### src/rtl/lsu_pkg.sv
// Shared definitions for the load/store controller: funct3 codes, FSM states,
// access-size and legality helpers.
package lsu_pkg;

  localparam logic [2:0] F3_B  = 3'b000;
  localparam logic [2:0] F3_H  = 3'b001;
  localparam logic [2:0] F3_W  = 3'b010;
  localparam logic [2:0] F3_BU = 3'b100;
  localparam logic [2:0] F3_HU = 3'b101;

  typedef enum logic [1:0] {
    IDLE   = 2'd0,
    ACCESS = 2'd1,
    RESP   = 2'd2
  } state_e;

  // Access size in bytes from funct3[1:0]; code 3 is illegal anyway.
  function automatic logic [2:0] size_of(input logic [2:0] funct3);
    case (funct3[1:0])
      2'd0:    size_of = 3'd1;
      2'd1:    size_of = 3'd2;
      default: size_of = 3'd4;
    endcase
  endfunction

  function automatic logic is_legal(input logic we, input logic [2:0] funct3);
    if (we) is_legal = funct3 inside {F3_B, F3_H, F3_W};
    else    is_legal = funct3 inside {F3_B, F3_H, F3_W, F3_BU, F3_HU};
  endfunction

endpackage

### src/rtl/lsu_load_ext.sv
// Sign/zero extension of assembled load data by the request funct3.
module lsu_load_ext
  import lsu_pkg::*;
(
  input  logic [2:0]  i_funct3,
  input  logic [31:0] i_data,
  output logic [31:0] o_data
);

  always_comb begin
    o_data = i_data;
    case (i_funct3)
      F3_B:    o_data = {{24{i_data[7]}}, i_data[7:0]};
      F3_H:    o_data = {{16{i_data[15]}}, i_data[15:0]};
      F3_BU:   o_data = {24'b0, i_data[7:0]};
      F3_HU:   o_data = {16'b0, i_data[15:0]};
      default: o_data = i_data;
    endcase
  end

endmodule

### src/rtl/lsu_mem_ctrl.sv
// Load/store controller between MEM stage and byte-addressable data memory.
// Define LSU_MISALIGN_TRAP_EN to trap misaligned accesses instead of splitting them.
module lsu_mem_ctrl
  import lsu_pkg::*;
#(
  parameter int MEM_BYTES = 4096,
  parameter int ADDR_W    = 32
) (
  input  logic              clk,
  input  logic              rst_n,
  input  logic              req_valid,
  output logic              req_ready,
  input  logic              req_we,
  input  logic [2:0]        req_funct3,
  input  logic [ADDR_W-1:0] req_addr,
  input  logic [31:0]       req_wdata,
  output logic              resp_valid,
  output logic [31:0]       resp_rdata,
  output logic              resp_err,
  output logic              mem_wr_en,
  output logic              mem_rd_en,
  output logic [ADDR_W-1:0] mem_addr,
  output logic [31:0]       mem_wr_data,
  output logic [2:0]        mem_funct3,
  input  logic [31:0]       mem_rd_data,
  output state_e            dbg_state
);

  // Handshake: a request transfers on the rising edge where req_valid and
  // req_ready are both high; req_ready is high only in IDLE, and req_* are
  // sampled only on that edge.

  state_e            r_state;
  state_e            w_next;
  logic              r_we;
  logic [2:0]        r_funct3;
  logic [ADDR_W-1:0] r_addr;
  logic [31:0]       r_wdata;
  logic [1:0]        r_beat;
  logic [1:0]        r_last;
  logic [31:0]       r_asm;
  logic              r_err;
  logic              r_split;

  logic [2:0]        w_size;
  logic [ADDR_W:0]   w_end;
  logic              w_oor;
  logic              w_misal;
  logic              w_req_err;
  logic              w_accept;
  logic              w_last;
  logic [31:0]       w_ext;

  assign w_size   = size_of(req_funct3);
  // One extra bit so an access straddling the top of the address space cannot wrap.
  assign w_end    = {1'b0, req_addr} + (ADDR_W+1)'(w_size) - (ADDR_W+1)'(1);
  assign w_oor    = w_end >= (ADDR_W+1)'(MEM_BYTES);
  assign w_misal  = ((w_size == 3'd2) && req_addr[0]) ||
                    ((w_size == 3'd4) && (req_addr[1:0] != 2'b00));
`ifdef LSU_MISALIGN_TRAP_EN
  assign w_req_err = !is_legal(req_we, req_funct3) || w_oor || w_misal;
`else
  assign w_req_err = !is_legal(req_we, req_funct3) || w_oor;
`endif
  assign w_accept  = req_valid && (r_state == IDLE);
  assign w_last    = !r_split || (r_beat == r_last);
  assign dbg_state = r_state;

  always_ff @(posedge clk or negedge rst_n) begin
    if (!rst_n) r_state <= IDLE;
    else        r_state <= w_next;
  end

  always_comb begin
    w_next      = r_state;
    req_ready   = 1'b0;
    mem_wr_en   = 1'b0;
    mem_rd_en   = 1'b0;
    mem_addr    = '0;
    mem_wr_data = '0;
    mem_funct3  = '0;
    case (r_state)
      IDLE: begin
        req_ready = 1'b1;
        if (req_valid) w_next = w_req_err ? RESP : ACCESS;
      end
      ACCESS: begin
        mem_wr_en = r_we;
        mem_rd_en = !r_we;
        if (r_split) begin
          mem_addr    = r_addr + ADDR_W'(r_beat);
          mem_funct3  = r_we ? F3_B : F3_BU;
          mem_wr_data = {24'b0, r_wdata[{r_beat, 3'b000} +: 8]};
        end else begin
          mem_addr    = r_addr;
          mem_funct3  = r_funct3;
          mem_wr_data = r_wdata;
        end
        if (w_last) w_next = RESP;
      end
      RESP:    w_next = IDLE;
      default: w_next = IDLE;
    endcase
  end

  always_ff @(posedge clk or negedge rst_n) begin
    if (!rst_n) begin
      r_we     <= 1'b0;
      r_funct3 <= '0;
      r_addr   <= '0;
      r_wdata  <= '0;
      r_beat   <= '0;
      r_last   <= '0;
      r_asm    <= '0;
      r_err    <= 1'b0;
      r_split  <= 1'b0;
    end else if (w_accept) begin
      r_we     <= req_we;
      r_funct3 <= req_funct3;
      r_addr   <= req_addr;
      r_wdata  <= req_wdata;
      r_beat   <= '0;
      r_last   <= w_size[1:0] - 2'd1;
      r_asm    <= '0;
      r_err    <= w_req_err;
      r_split  <= w_misal;
    end else if (r_state == ACCESS) begin
      r_beat <= r_beat + 2'd1;
      // Split loads fill the assembly register one little-endian byte per beat.
      if (!r_we) begin
        if (r_split) r_asm[{r_beat, 3'b000} +: 8] <= mem_rd_data[7:0];
        else         r_asm <= mem_rd_data;
      end
    end
  end

  lsu_load_ext u_load_ext (
    .i_funct3 (r_funct3),
    .i_data   (r_asm),
    .o_data   (w_ext)
  );

  assign resp_valid = (r_state == RESP);
  assign resp_err   = resp_valid && r_err;
  assign resp_rdata = (resp_valid && !r_we && !r_err) ? w_ext : 32'h0;

endmodule

### config.mk
export PLATFORM = asap7
export DESIGN_NAME = lsu_mem_ctrl
export DESIGN_NICKNAME = d
export VERILOG_FILES = /design/src/rtl/lsu_pkg.sv /design/src/rtl/lsu_load_ext.sv /design/src/rtl/lsu_mem_ctrl.sv
export SDC_FILE = /design/constraint.sdc
export NUM_CORES = 1
export LEC_CHECK = 0
export BUFFER_PORTS_ARGS = -buffer_cell BUFx4_ASAP7_75t_R
export CORE_UTILIZATION = 55
export CORNER = TC
export CTS_BUF_LIST = BUFx4_ASAP7_75t_R
export DETAILED_ROUTE_END_ITERATION = 7
export PLACE_DENSITY = 0.78
export SETUP_SLACK_MARGIN = 20.0
export SLEW_MARGIN = 20
export SYNTH_ARGS = -nofsm -noshare
export SYNTH_HDL_FRONTEND = slang
export SYNTH_SLANG_ARGS = --single-unit
### constraint.sdc
# times in ps, capacitances in fF
create_clock -name clk -period 1280 [get_ports clk]
set_input_delay 192 -clock clk [delete_from_list [all_inputs] [get_ports clk]]
set_output_delay 192 -clock clk [all_outputs]
set_load 0.5 [all_outputs]
# Yosys cells after proc, flatten, opt, wreduce, memory -nomap -nowiden

Cells that the tools add are included.

Div/mod/pow operators: 0
Shift operators: 3
$mul: 0
Mux-type cells: 25
$add $sub $neg: 6
Equality and inequality tests: 16
Reductions and logical operators: 23
Order comparisons: 1
Bitwise gates (word level): 0

Operators by type and width:

| kind                   | count |
|---|---|
| $mux 32                | 9 |
| $pmux 32 s4            | 1 |
| $add 32x3->33          | 1 |
| $ge 33x13->1 const B   | 1 |
| $sub 33x1->33 const B  | 1 |
| $add 32x2->32          | 1 |
| $bwmux 32              | 1 |
| $shift 8x7->32 const A | 1 |
| $shiftx 32x6->8        | 1 |
| $shiftx 8x7->32        | 1 |
| $eq 3x3->1 const B     | 5 |
| $mux 2                 | 5 |
| $mux 3                 | 3 |
| $neg 5->7              | 1 |
| $eq 3x1->1 const B     | 2 |
| $eq 3x2->1 const B     | 2 |
| $logic_and 1x1->1      | 6 |
| $logic_not 3->1        | 2 |
| $pmux 3 s2             | 1 |
| $reduce_bool 5->1      | 1 |
| $eq 2x1->1 const B     | 2 |
| $logic_not 1->1        | 4 |
| $logic_not 2->1        | 2 |
| $mux 1                 | 4 |
| 11 further kinds       | 16 |

Register bits: 108
Memories kept: 0
Word-level logic and storage cells: 84
Bits in read-only memories: 0
Input bits: 103
RAM bits: 0
Bits in latches: 0

# Depth between registers and ports, before layout

Gate-level depths: netlist of the first run.

Depth in word-level cells: 9
Mapped depth: 13
Depth with buffers taken out: 11

# By module

Synthesis of the first run repeated with hierarchy kept, for this count alone.

Cells, all modules: 1,035
Area, all modules: 128.479 um^2

Modules (own cells, without submodules):

| module       | times used | cells each | area each (um^2) | seq. area each (um^2) |
|---|---|---|---|---|
| lsu_mem_ctrl | 1          | 992        | 123.595          | 40.562 |
| lsu_load_ext | 1          | 43         | 4.884            | 0.000 |

# Worst setup path after synthesis of the first run

No wires, ideal clock.

Path kind: register to output
Start: reg r_beat[0]
End: out mem_addr[30]
Cell stages (with the launch flop): 14
Path buffers: 2
Data arrival time: 585.2 ps
Setup slack: 502.8 ps
Cell sequence: DFFASRHQNx1 > BUFx2 > BUFx2 > OR2x2 > FAx1 > INVx1 > OR5x1 > OR5x1 > OR4x1 > OR5x1 > OR4x1 > OR4x1 > XOR2x2 > AND2x2

Word-level cells in the longest chain between the ends: 3

RTL lines:

| element                | RTL line            | text |
|---|---|---|
| from (decl)            | lsu_mem_ctrl.sv:39  | `logic [1:0] r_beat;` |
| from (signal assigned) | lsu_mem_ctrl.sv:128 | `r_beat <= r_beat + 2'd1;` |
| $add 32x2->32          | lsu_mem_ctrl.sv:91  | `mem_addr = r_addr + ADDR_W'(r_beat);` |
| $mux 32                | lsu_mem_ctrl.sv:90  | `if (r_split) begin` |
| $mux 32                | lsu_mem_ctrl.sv:82  | `case (r_state)` |
| to (decl)              | lsu_mem_ctrl.sv:22  | `output logic [ADDR_W-1:0] mem_addr,` |

No other way between the ends.

# Worst setup path after layout of the first run

Start: reg r_beat[1]
End: out mem_addr[30]

Same word-level chain as after synthesis.

==> flow_summary.json, run 1 <==
{
  "status": "finished clean",
  "vias": 10300,
  "critPathSlowestCell": "DFFASRHQNx1",
  "crit_fanout": 31,
  "rr_endpoint": "r_asm[20]",
  "num_io_pins": 209,
  "timing.hold.ws_ps": 71.7,
  "cts_made_buffers": 9,
  "post-route-min-period_ps": 950,
  "setup_slack_ps": 330,
  "hold_viol_final": 0,
  "syn_inst": 995,
  "maxSlewHeadroom_pct": 20.5,
  "route.detailed.drc": 0,
  "crit_arrival_ps": 758,
  "finish.instance_area_um2": 150,
  "rsz0062_at_grt": "no",
  "p_leak_nw": 121,
  "max_stage_delay_ps": 151,
  "numClockSinks": 107,
  "cts-root-buf": "BUFx4",
  "die_y_um": 17.0,
  "die_x_um": 17.0,
  "regToRegSetupSlack_ps": 839,
  "netlist_top_cells_area": "DFFASRHQNx1 (33%), AO21x1 (11%), NOR2x1 (9.8%)",
  "max-vdd-ir-drop_mv": 0.594,
  "firstDrtPassIters": 4,
  "yosysSeqAreaShare_pct": 32.8,
  "place_inst": 1345,
  "cts_hold_repair.buffers": 0,
  "wl_m2_um": 1050,
  "yosysWarningCount": 1,
  "grt_pass1_wl_um": 4660,
  "synth_top_area_share_pct": 32.8,
  "diodes": 0,
  "port-buffer-count": 208,
  "synthArstFlopShare_pct": 100,
  "cts_tree": "built",
  "dpl_worst_slack_ps": 413,
  "grt_overflow": 0,
  "maxCapViolCount": 0,
  "drtAntennaViolNets": 0,
  "netlist_area_um2": 124,
  "initial_core_util_pct": 55.6,
  "track_usage_pct": 12.5,
  "die_area_um2": 288,
  "cp-start-kind": "register",
  "post-cts-setup-buffer-count": 0,
  "syn_avg_cell_area_um2": 0.124,
  "period_share_pct": 74.2,
  "place_area_um2": 147,
  "num_rows": 55,
  "p_per_area_nw_per_um2": 1540,
  "required_ps": 1088,
  "hold_class": "register to register",
  "timing.rr.start": "r_beat[1]",
  "finalNetCount": 1352,
  "fmax_ghz": 1.05,
  "fillCellCount": 1294,
  "netlist-cell-type-count": 35,
  "synth_top_flop_cell": "DFFASRHQNx1",
  "dp_hpwl_um": 2290,
  "grt_max_degree": 74,
  "routed-wl-m4_um": 343,
  "slew_viol_final": 0,
  "drt_iter0_drc": 375,
  "finalSetupTns_ps": 0,
  "cp-end-kind": "primary output",
  "routed_wl_um": 3020,
  "layout-drive-gt1-share_pct": 31.6,
  "fin_skew_ps": 5.00,
  "ff2ff_path_depth": 6,
  "yosys.area.top_type": "DFFASRHQNx1",
  "grt_pass1_vias": 9259,
  "viasPerCell": 7.55,
  "cts_resized": 0,
  "crit_type": "register to primary output",
  "ys_seq_elements": 107,
  "htreeDepth": 3,
  "place_congestion": 0.609,
  "clkLatencyLatePin_ps": 68,
  "final_cell_count_no_fill": 1363,
  "core_um2": 222,
  "m3RoutedLength_um": 1520,
  "cts_max_path_buffers": 2,
  "critPathCapture": "mem_addr[30]",
  "setup_viol": 0,
  "p_total_uw": 231,
  "path_cells": "FAx1 > INVx1 > OR5x1 > OR5x1 > OR4x1 > OR5x1 > OR4x1 > OR4x1 > XOR2x2 > AND2x2 > BUFx4",
  "clkTransAtPathRegs_ps": 32,
  "critPathLaunch": "r_beat[1]",
  "final_util_pct": 67.5,
  "worst_pin_slew_ps": 254,
  "syn2layout_area_growth_pct": 21.3,
  "avgRoutedWirePerCell_um": 2.22
}
## logic make-up (layout without fill, tap and decap cells)
family | after synthesis | after routing | synth area share, %
xor gates and xnor gates | 35 | 35 | 4.54
other | 1 | 107 | 0.0354
adders and majority gates | 1 | 1 | 0.165
and+or+nand+nor | 395 | 395 | 29.3
AOI/OAI and AO/OA | 310 | 310 | 26.1
buffers and inverters | 146 | 298 | 7.06
DFF | 107 | 107 | 32.8
## layer usage
metal / up-vias / GRT usage [%] / share of wire [%]
M4: 132 / 3.29 / 11
M5: 0 / 3.06 / 3.7
M6: 0 / 0 / 0
M1: 3898 / - / -
M7: - / 0 / 0
M3: 711 / 25.6 / 50
M2: 5548 / 29.0 / 35
## where the power goes
part           total, mW  switching, mW  leakage (nW)  internal (mW)
logic             0.0761         0.0374           102         0.0385
clock network     0.0509         0.0353          1.77         0.0156
registers          0.104         0.0153          17.8         0.0887
## synthesized netlist by cell type, drive strengths merged (20+ instances only)
cell,number
OR4,21
OAI21,26
BUF,80
AO32,32
OA21,47
XNOR2,20
OR3,33
NAND2,29
NOR2,138
AO21,149
DFFASRHQN,107
INV,66
AND2,47
AND3,71
## sequential cells by signal, summed over array words and instances (netlist names)
name and flops:
dbg_state 2, r_addr 32, r_asm 32, r_beat 2, r_err 1, r_funct3 3, r_last 1, r_split 1
r_wdata 32, r_we 1
## layout by cell type, fill, tap and decap left out, types with 6 or more instances in the layout
cell type	n
INVx1	66
OR3x1	33
AO32x1	32
AND3x1	70
NAND2x1	29
BUFx3	6
OAI21x1	26
OA21x2	47
BUFx4	217
AND2x2	47
XOR2x2	15
AND4x1	10
DFFASRHQNx1	107
TIEHIx1	107
OR2x2	18
AO21x1	149
OA211x2	11
AO22x1	7
OR4x1	21
NOR2x1	138
OR5x1	16
XNOR2x2	20
OAI22x1	9
AOI21x1	14
## area by class of cell
| class | instances | area (um^2) | share of cell area, % |
|---|---|---|---|
| multi-input cells | 741 | 74.2 | 49.5 |
| flip-flops and latches | 107 | 40.6 | 27.1 |
| repair buffers | 216 | 22.4 | 14.9 |
| tie cells | 107 | 4.68 | 3.12 |
| well taps | 110 | 3.21 | 2.14 |
| inverters | 66 | 2.89 | 1.93 |
| clock inverters | 7 | 1.02 | 0.681 |
| clock buffers | 9 | 0.919 | 0.613 |
## critical path, delay by kind of cell, from the launching register on
kind / cells / cell delay, ps
AND/OR/NAND/NOR: 7 / 384
flip-flops: 1 / 151
adder cells (fa/ha/maj): 1 / 56
buffers and inverters: 2 / 54
XOR/XNOR: 1 / 40
## worst min-delay path by stage
stage	start	end	slack, ps	depth (start not counted)
final	r_asm[21]	r_asm[21]	72	2
after global routing	r_asm[21]	r_asm[21]	73	2
after CTS	r_asm[10]	r_asm[10]	72	2
after detailed placement	r_asm[10]	r_asm[10]	73	2
after global placement	r_asm[12]	r_asm[12]	72	2
after floorplan	r_asm[10]	r_asm[10]	70	2
Power figures use the tool's default switching activity.
==> run 2, diff against run 1 <==
--- a/config.mk
+++ b/config.mk
@@ -6,7 +6,7 @@
 export NUM_CORES = 1
 export LEC_CHECK = 0
 export BUFFER_PORTS_ARGS = -buffer_cell BUFx4_ASAP7_75t_R
-export CORE_UTILIZATION = 55
+export CORE_UTILIZATION = 52
 export CORNER = TC
 export CTS_BUF_LIST = BUFx4_ASAP7_75t_R
 export DETAILED_ROUTE_END_ITERATION = 7
==> constraint.sdc (replaced) <==
# times in ps, capacitances in fF
create_clock -name clk -period 870 [get_ports clk]
set_input_delay 130.5 -clock clk [delete_from_list [all_inputs] [get_ports clk]]
set_output_delay 130.5 -clock clk [all_outputs]
set_load 0.5 [all_outputs]
==> run 2 against run 1 <==
Die area is 5.1% higher. Critical path type unchanged. Critical endpoint unchanged. Global-route usage shrank 0.64 points. Clock skew up 0.42 ps. Largest cell class unchanged. Worst setup slack worse by 260 ps. Power grew 47%. Highest routed layer unchanged. Via count grew 1.0%.
==> flow_summary.json, run 2 (synthesis results as in run 1) <==
{
  "die_x_um": 17.4,
  "grt_overflow": 0,
  "cts_resized": 0,
  "fin_skew_ps": 5.42,
  "critPathCapture": "mem_addr[30]",
  "final_cell_count_no_fill": 1369,
  "route.detailed.drc": 0,
  "p_per_area_nw_per_um2": 2260,
  "cts_made_buffers": 9,
  "clkLatencyLatePin_ps": 68,
  "final_util_pct": 64.8,
  "htreeDepth": 3,
  "cts-root-buf": "BUFx4",
  "crit_arrival_ps": 673,
  "grt_max_degree": 77,
  "numClockSinks": 107,
  "p_leak_nw": 123,
  "rr_endpoint": "r_asm[2]",
  "regToRegSetupSlack_ps": 463,
  "layout-drive-gt1-share_pct": 31.8,
  "final_common_cell": "BUFx4",
  "port-buffer-count": 208,
  "diodes": 0,
  "finalNetCount": 1356,
  "cts_tree": "built",
  "period_share_pct": 92.3,
  "num_rows": 56,
  "required_ps": 740,
  "rsz0062_at_grt": "no",
  "routed_wl_um": 3030,
  "initial_core_util_pct": 53.3,
  "worst_pin_slew_ps": 237,
  "fmax_ghz": 1.24,
  "ff2ff_path_depth": 5,
  "cts_hold_repair.buffers": 0,
  "status": "finished clean",
  "timing.rr.start": "dbg_state[0]",
  "maxCapViolCount": 0,
  "final_cell_mix": "BUFx4 (218), AO21x1 (149), NOR2x1 (138), DFFASRHQNx1 (107), TIEHIx1 (107)",
  "avgRoutedWirePerCell_um": 2.21,
  "syn2layout_area_growth_pct": 21.7,
  "slew_viol_final": 0,
  "cp-start-kind": "register",
  "drtAntennaViolNets": 0,
  "clkTransAtPathRegs_ps": 32,
  "grt_pass1_vias": 9203,
  "dp_hpwl_um": 2290,
  "finish.instance_area_um2": 150,
  "firstDrtPassIters": 4,
  "vias": 10400,
  "timing.hold.ws_ps": 67.6,
  "hold_viol_final": 0,
  "viasPerCell": 7.59,
  "crit_fanout": 6,
  "cp-end-kind": "primary output",
  "post-cts-setup-buffer-count": 0,
  "setup_viol": 0,
  "die_y_um": 17.4,
  "track_usage_pct": 11.8,
  "max-vdd-ir-drop_mv": 0.931,
  "maxSlewHeadroom_pct": 25.9,
  "drt_iter0_drc": 254,
  "critPathLaunch": "r_addr[0]",
  "place_area_um2": 148,
  "crit_type": "register to primary output",
  "place_inst": 1349,
  "hold_class": "primary input to async pin",
  "num_io_pins": 209,
  "core_um2": 232,
  "post-route-min-period_ps": 803,
  "place_congestion": 0.578,
  "die_area_um2": 303,
  "grt_pass1_wl_um": 4690,
  "reg.largest.list": "r_addr x32, r_asm x32, r_wdata x32",
  "cts_max_path_buffers": 2,
  "finalSetupTns_ps": 0
}
## run 2: cell count changes in the layout (fill, tap and decap cells not counted)
cell	delta
BUFx16f	+2
BUFx3	+2
CKINVDCx5p33	-2
INVx6	+2
BUFx4	+1
INVx5	-1
## run 2: area by class of cell
cell class | instances | area [um^2]
clock buffers | 10 | 1.02
clock inverters | 6 | 0.510
fillers | 1318 | 81.6
inverters | 66 | 2.89
multi-input cells | 741 | 74.2
flip-flops and latches | 107 | 40.6
well taps | 112 | 3.27
tie cells | 107 | 4.68
repair buffers | 220 | 23.2
## run 2: worst min path at each step
stage                   start         end  slack [ps]  depth (start not counted)
finish                  rst_n  r_addr[31]          68                          1
global route            rst_n  r_addr[30]          63                          1
CTS                     rst_n  r_addr[29]          66                          1
detailed placement  r_asm[17]   r_asm[17]          73                          2
global placement     r_asm[9]    r_asm[9]          72                          2
floorplan           r_asm[10]   r_asm[10]          70                          2
## run 2: metal layers
metal / track usage, % / wire length (um) / vias to the layer above / part of all wire, %
M4: 2.47 / 357 / 117 / 12
M6: 0 / 0 / 0 / 0
M3: 24.0 / 1490 / 765 / 49
M1: - / - / 3906 / -
M5: 3.06 / 115 / 0 / 3.8
M7: 0 / 0 / - / 0
M2: 28.3 / 1060 / 5608 / 35
## run 2: critical path, cell delays in order, from the launching register on
cell         delay (ps)
DFFASRHQNx1          74
OR2x2                33
FAx1                 23
INVx1                25
OR5x1                67
OR5x1                61
OR4x1                60
OR5x1                69
OR4x1                55
OR4x1                55
XOR2x2               40
AND2x2               19
BUFx4                23
## run 2: stage by stage
| stage | worst slack (ps) | total power, mW |
|---|---|---|
| final | 66.6 | 0.340 |
| after global routing | 50.3 | 0.352 |
| after CTS | 67.4 | 0.338 |
| after detailed placement | 148 | 0.266 |
| after global placement | 156 | 0.265 |
| after floorplan | 154 | 0.241 |
## run 2: where the power goes
part / total, mW / internal [mW] / switching, mW
logic: 0.115 / 0.0575 / 0.0569
registers: 0.151 / 0.131 / 0.0207
clock network: 0.0743 / 0.0241 / 0.0502
==> run 3, diff against run 2 <==
--- a/config.mk
+++ b/config.mk
@@ -10,7 +10,7 @@
 export CORNER = TC
 export CTS_BUF_LIST = BUFx4_ASAP7_75t_R
 export DETAILED_ROUTE_END_ITERATION = 7
-export PLACE_DENSITY = 0.78
+export PLACE_DENSITY = 0.88
 export SETUP_SLACK_MARGIN = 20.0
 export SLEW_MARGIN = 20
 export SYNTH_ARGS = -nofsm -noshare
==> run 3 against run 2 <==
Maximum frequency down 0.21%. Largest cell class unchanged. Critical path depth unchanged. First-iteration DRC count is 20% higher. Critical path type unchanged. Sequential power about the same. Power grew 0.79%.
==> flow_summary.json, run 3 (synthesis results as in run 1) <==
{
  "path_cells": "OR2x2 > FAx1 > INVx1 > OR5x1 > OR5x1 > OR4x1 > OR5x1 > OR4x1 > OR4x1 > XOR2x2 > AND2x2 > BUFx4",
  "p_per_area_nw_per_um2": 2280,
  "initial_core_util_pct": 53.3,
  "rsz0062_at_grt": "no",
  "track_usage_pct": 12.0,
  "num_io_pins": 209,
  "p_leak_nw": 122,
  "routed_wl_um": 3090,
  "max_stage_delay_ps": 75,
  "p_clk_share_pct": 22.5,
  "cts_max_path_buffers": 2,
  "maxSlewHeadroom_pct": 21.3,
  "fmax_ghz": 1.24,
  "post-route-min-period_ps": 805,
  "cts_made_buffers": 9,
  "timing.rr.start": "dbg_state[0]",
  "cts_hold_repair.buffers": 0,
  "status": "finished clean",
  "place_congestion": 0.597,
  "required_ps": 740,
  "seqPwrFrac_pct": 44.3,
  "grt_pass1_vias": 9311,
  "cp-end-kind": "primary output",
  "cp.buffers_inverters": 2,
  "hold_viol_final": 0,
  "layout-drive-gt1-share_pct": 31.7,
  "die_y_um": 17.4,
  "maxCapViolCount": 0,
  "post-cts-setup-buffer-count": 0,
  "vias": 10500,
  "grt_overflow": 0,
  "reg.largest.list": "r_addr x32, r_asm x32, r_wdata x32",
  "route.detailed.drc": 0,
  "dp_hpwl_um": 2370,
  "final_common_cell": "BUFx4",
  "clkLatencyLatePin_ps": 69,
  "critPathLaunch": "r_addr[0]",
  "port-buffer-count": 208,
  "crit_type": "register to primary output",
  "crit_fanout": 6,
  "regToRegSetupSlack_ps": 453,
  "finalSetupTns_ps": 0,
  "critPathSlowestCell": "DFFASRHQNx1",
  "firstDrtPassIters": 4,
  "core_um2": 232,
  "critPathCapture": "mem_addr[30]",
  "numClockSinks": 107,
  "max-vdd-ir-drop_mv": 0.885,
  "worstSetupPathDepth": 12,
  "htreeDepth": 3,
  "worst_pin_slew_ps": 252,
  "routed-wl-m4_um": 438,
  "wl_m2_um": 1010,
  "crit_arrival_ps": 675,
  "viasPerCell": 7.71,
  "p_sw_uw": 130,
  "grt_pass1_wl_um": 4740,
  "avgRoutedWirePerCell_um": 2.26,
  "switching_share_pct": 38.0,
  "clkTransAtPathRegs_ps": 34,
  "final_cell_count_no_fill": 1367,
  "syn2layout_area_growth_pct": 21.6,
  "slew_viol_final": 0,
  "drtAntennaViolNets": 0,
  "final_cell_mix": "BUFx4 (218), AO21x1 (149), NOR2x1 (138), DFFASRHQNx1 (107), TIEHIx1 (107)",
  "hold_class": "primary input to async pin",
  "critPathTopFamily": "simple AND/OR/NAND/NOR gates",
  "cts_tree": "built",
  "die_area_um2": 303,
  "cts_resized": 0,
  "p_int_uw": 212,
  "place_inst": 1349,
  "grt_max_degree": 110,
  "p_comb_share_pct": 33.2,
  "diodes": 0,
  "cp-start-kind": "register",
  "drt_iter0_drc": 304,
  "cts-root-buf": "BUFx4",
  "die_x_um": 17.4,
  "m3RoutedLength_um": 1510,
  "num_rows": 56,
  "fin_skew_ps": 5.77,
  "setup_viol": 0,
  "ff2ff_path_depth": 5,
  "timing.hold.ws_ps": 62.4,
  "period_share_pct": 92.5,
  "p_total_uw": 343,
  "rr_endpoint": "r_asm[5]",
  "finalNetCount": 1354
}
## run 3: worst min-delay path by stage
stage	end	slack, ps
final	r_wdata[9]	62
after global routing	r_wdata[9]	59
after CTS	r_wdata[9]	64
after detailed placement	r_asm[8]	73
after global placement	r_asm[8]	72
after floorplan	r_asm[10]	70
## run 3: per-layer routing
| metal | track usage [%] | vias to the layer above |
|---|---|---|
| M7 | 0 | - |
| M6 | 0 | 0 |
| M5 | 3.34 | 2 |
| M4 | 2.97 | 145 |
| M3 | 24.1 | 878 |
| M2 | 28.1 | 5615 |
| M1 | - | 3902 |
## run 3: power groups by stage
stage	Combinational, mW	Clock, mW	Sequential, mW
final	0.114	0.0773	0.152
after global placement	0.110	0	0.154
after floorplan	0.0895	0	0.151
after global routing	0.119	0.0815	0.153
after detailed placement	0.111	0	0.155
after CTS	0.112	0.0774	0.151
## run 3: area by class of cell
type / count / area (um^2)
Tap cell: 112 / 3.27
Clock inverter: 6 / 1.01
Sequential cell: 107 / 40.6
Fill cell: 1217 / 81.6
Multi-Input combinational cell: 741 / 74.2
Inverter: 66 / 2.89
Tie cell: 107 / 4.68
Clock buffer: 10 / 1.02
Timing Repair Buffer: 218 / 22.6
## run 3: stage by stage
| step | cell area (um^2) | utilization, % | setup WS, ps |
|---|---|---|---|
| after floorplan | 128 | - | 154 |
| after global placement | 148 | 63.6 | 157 |
| after detailed placement | 148 | 63.6 | 146 |
| after CTS | 150 | 64.5 | 66.5 |
| after global routing | 150 | 64.8 | 48.1 |
| final | 150 | 64.8 | 64.9 |
## run 3: worst register-to-register path, delay by kind of cell (launching register included)
kind                   cells  stage delay, ps
flip-flops                 1              82
buffers and inverters      1              43
AND/OR/NAND/NOR            3             235
AO/OA/AOI/OAI              1              42
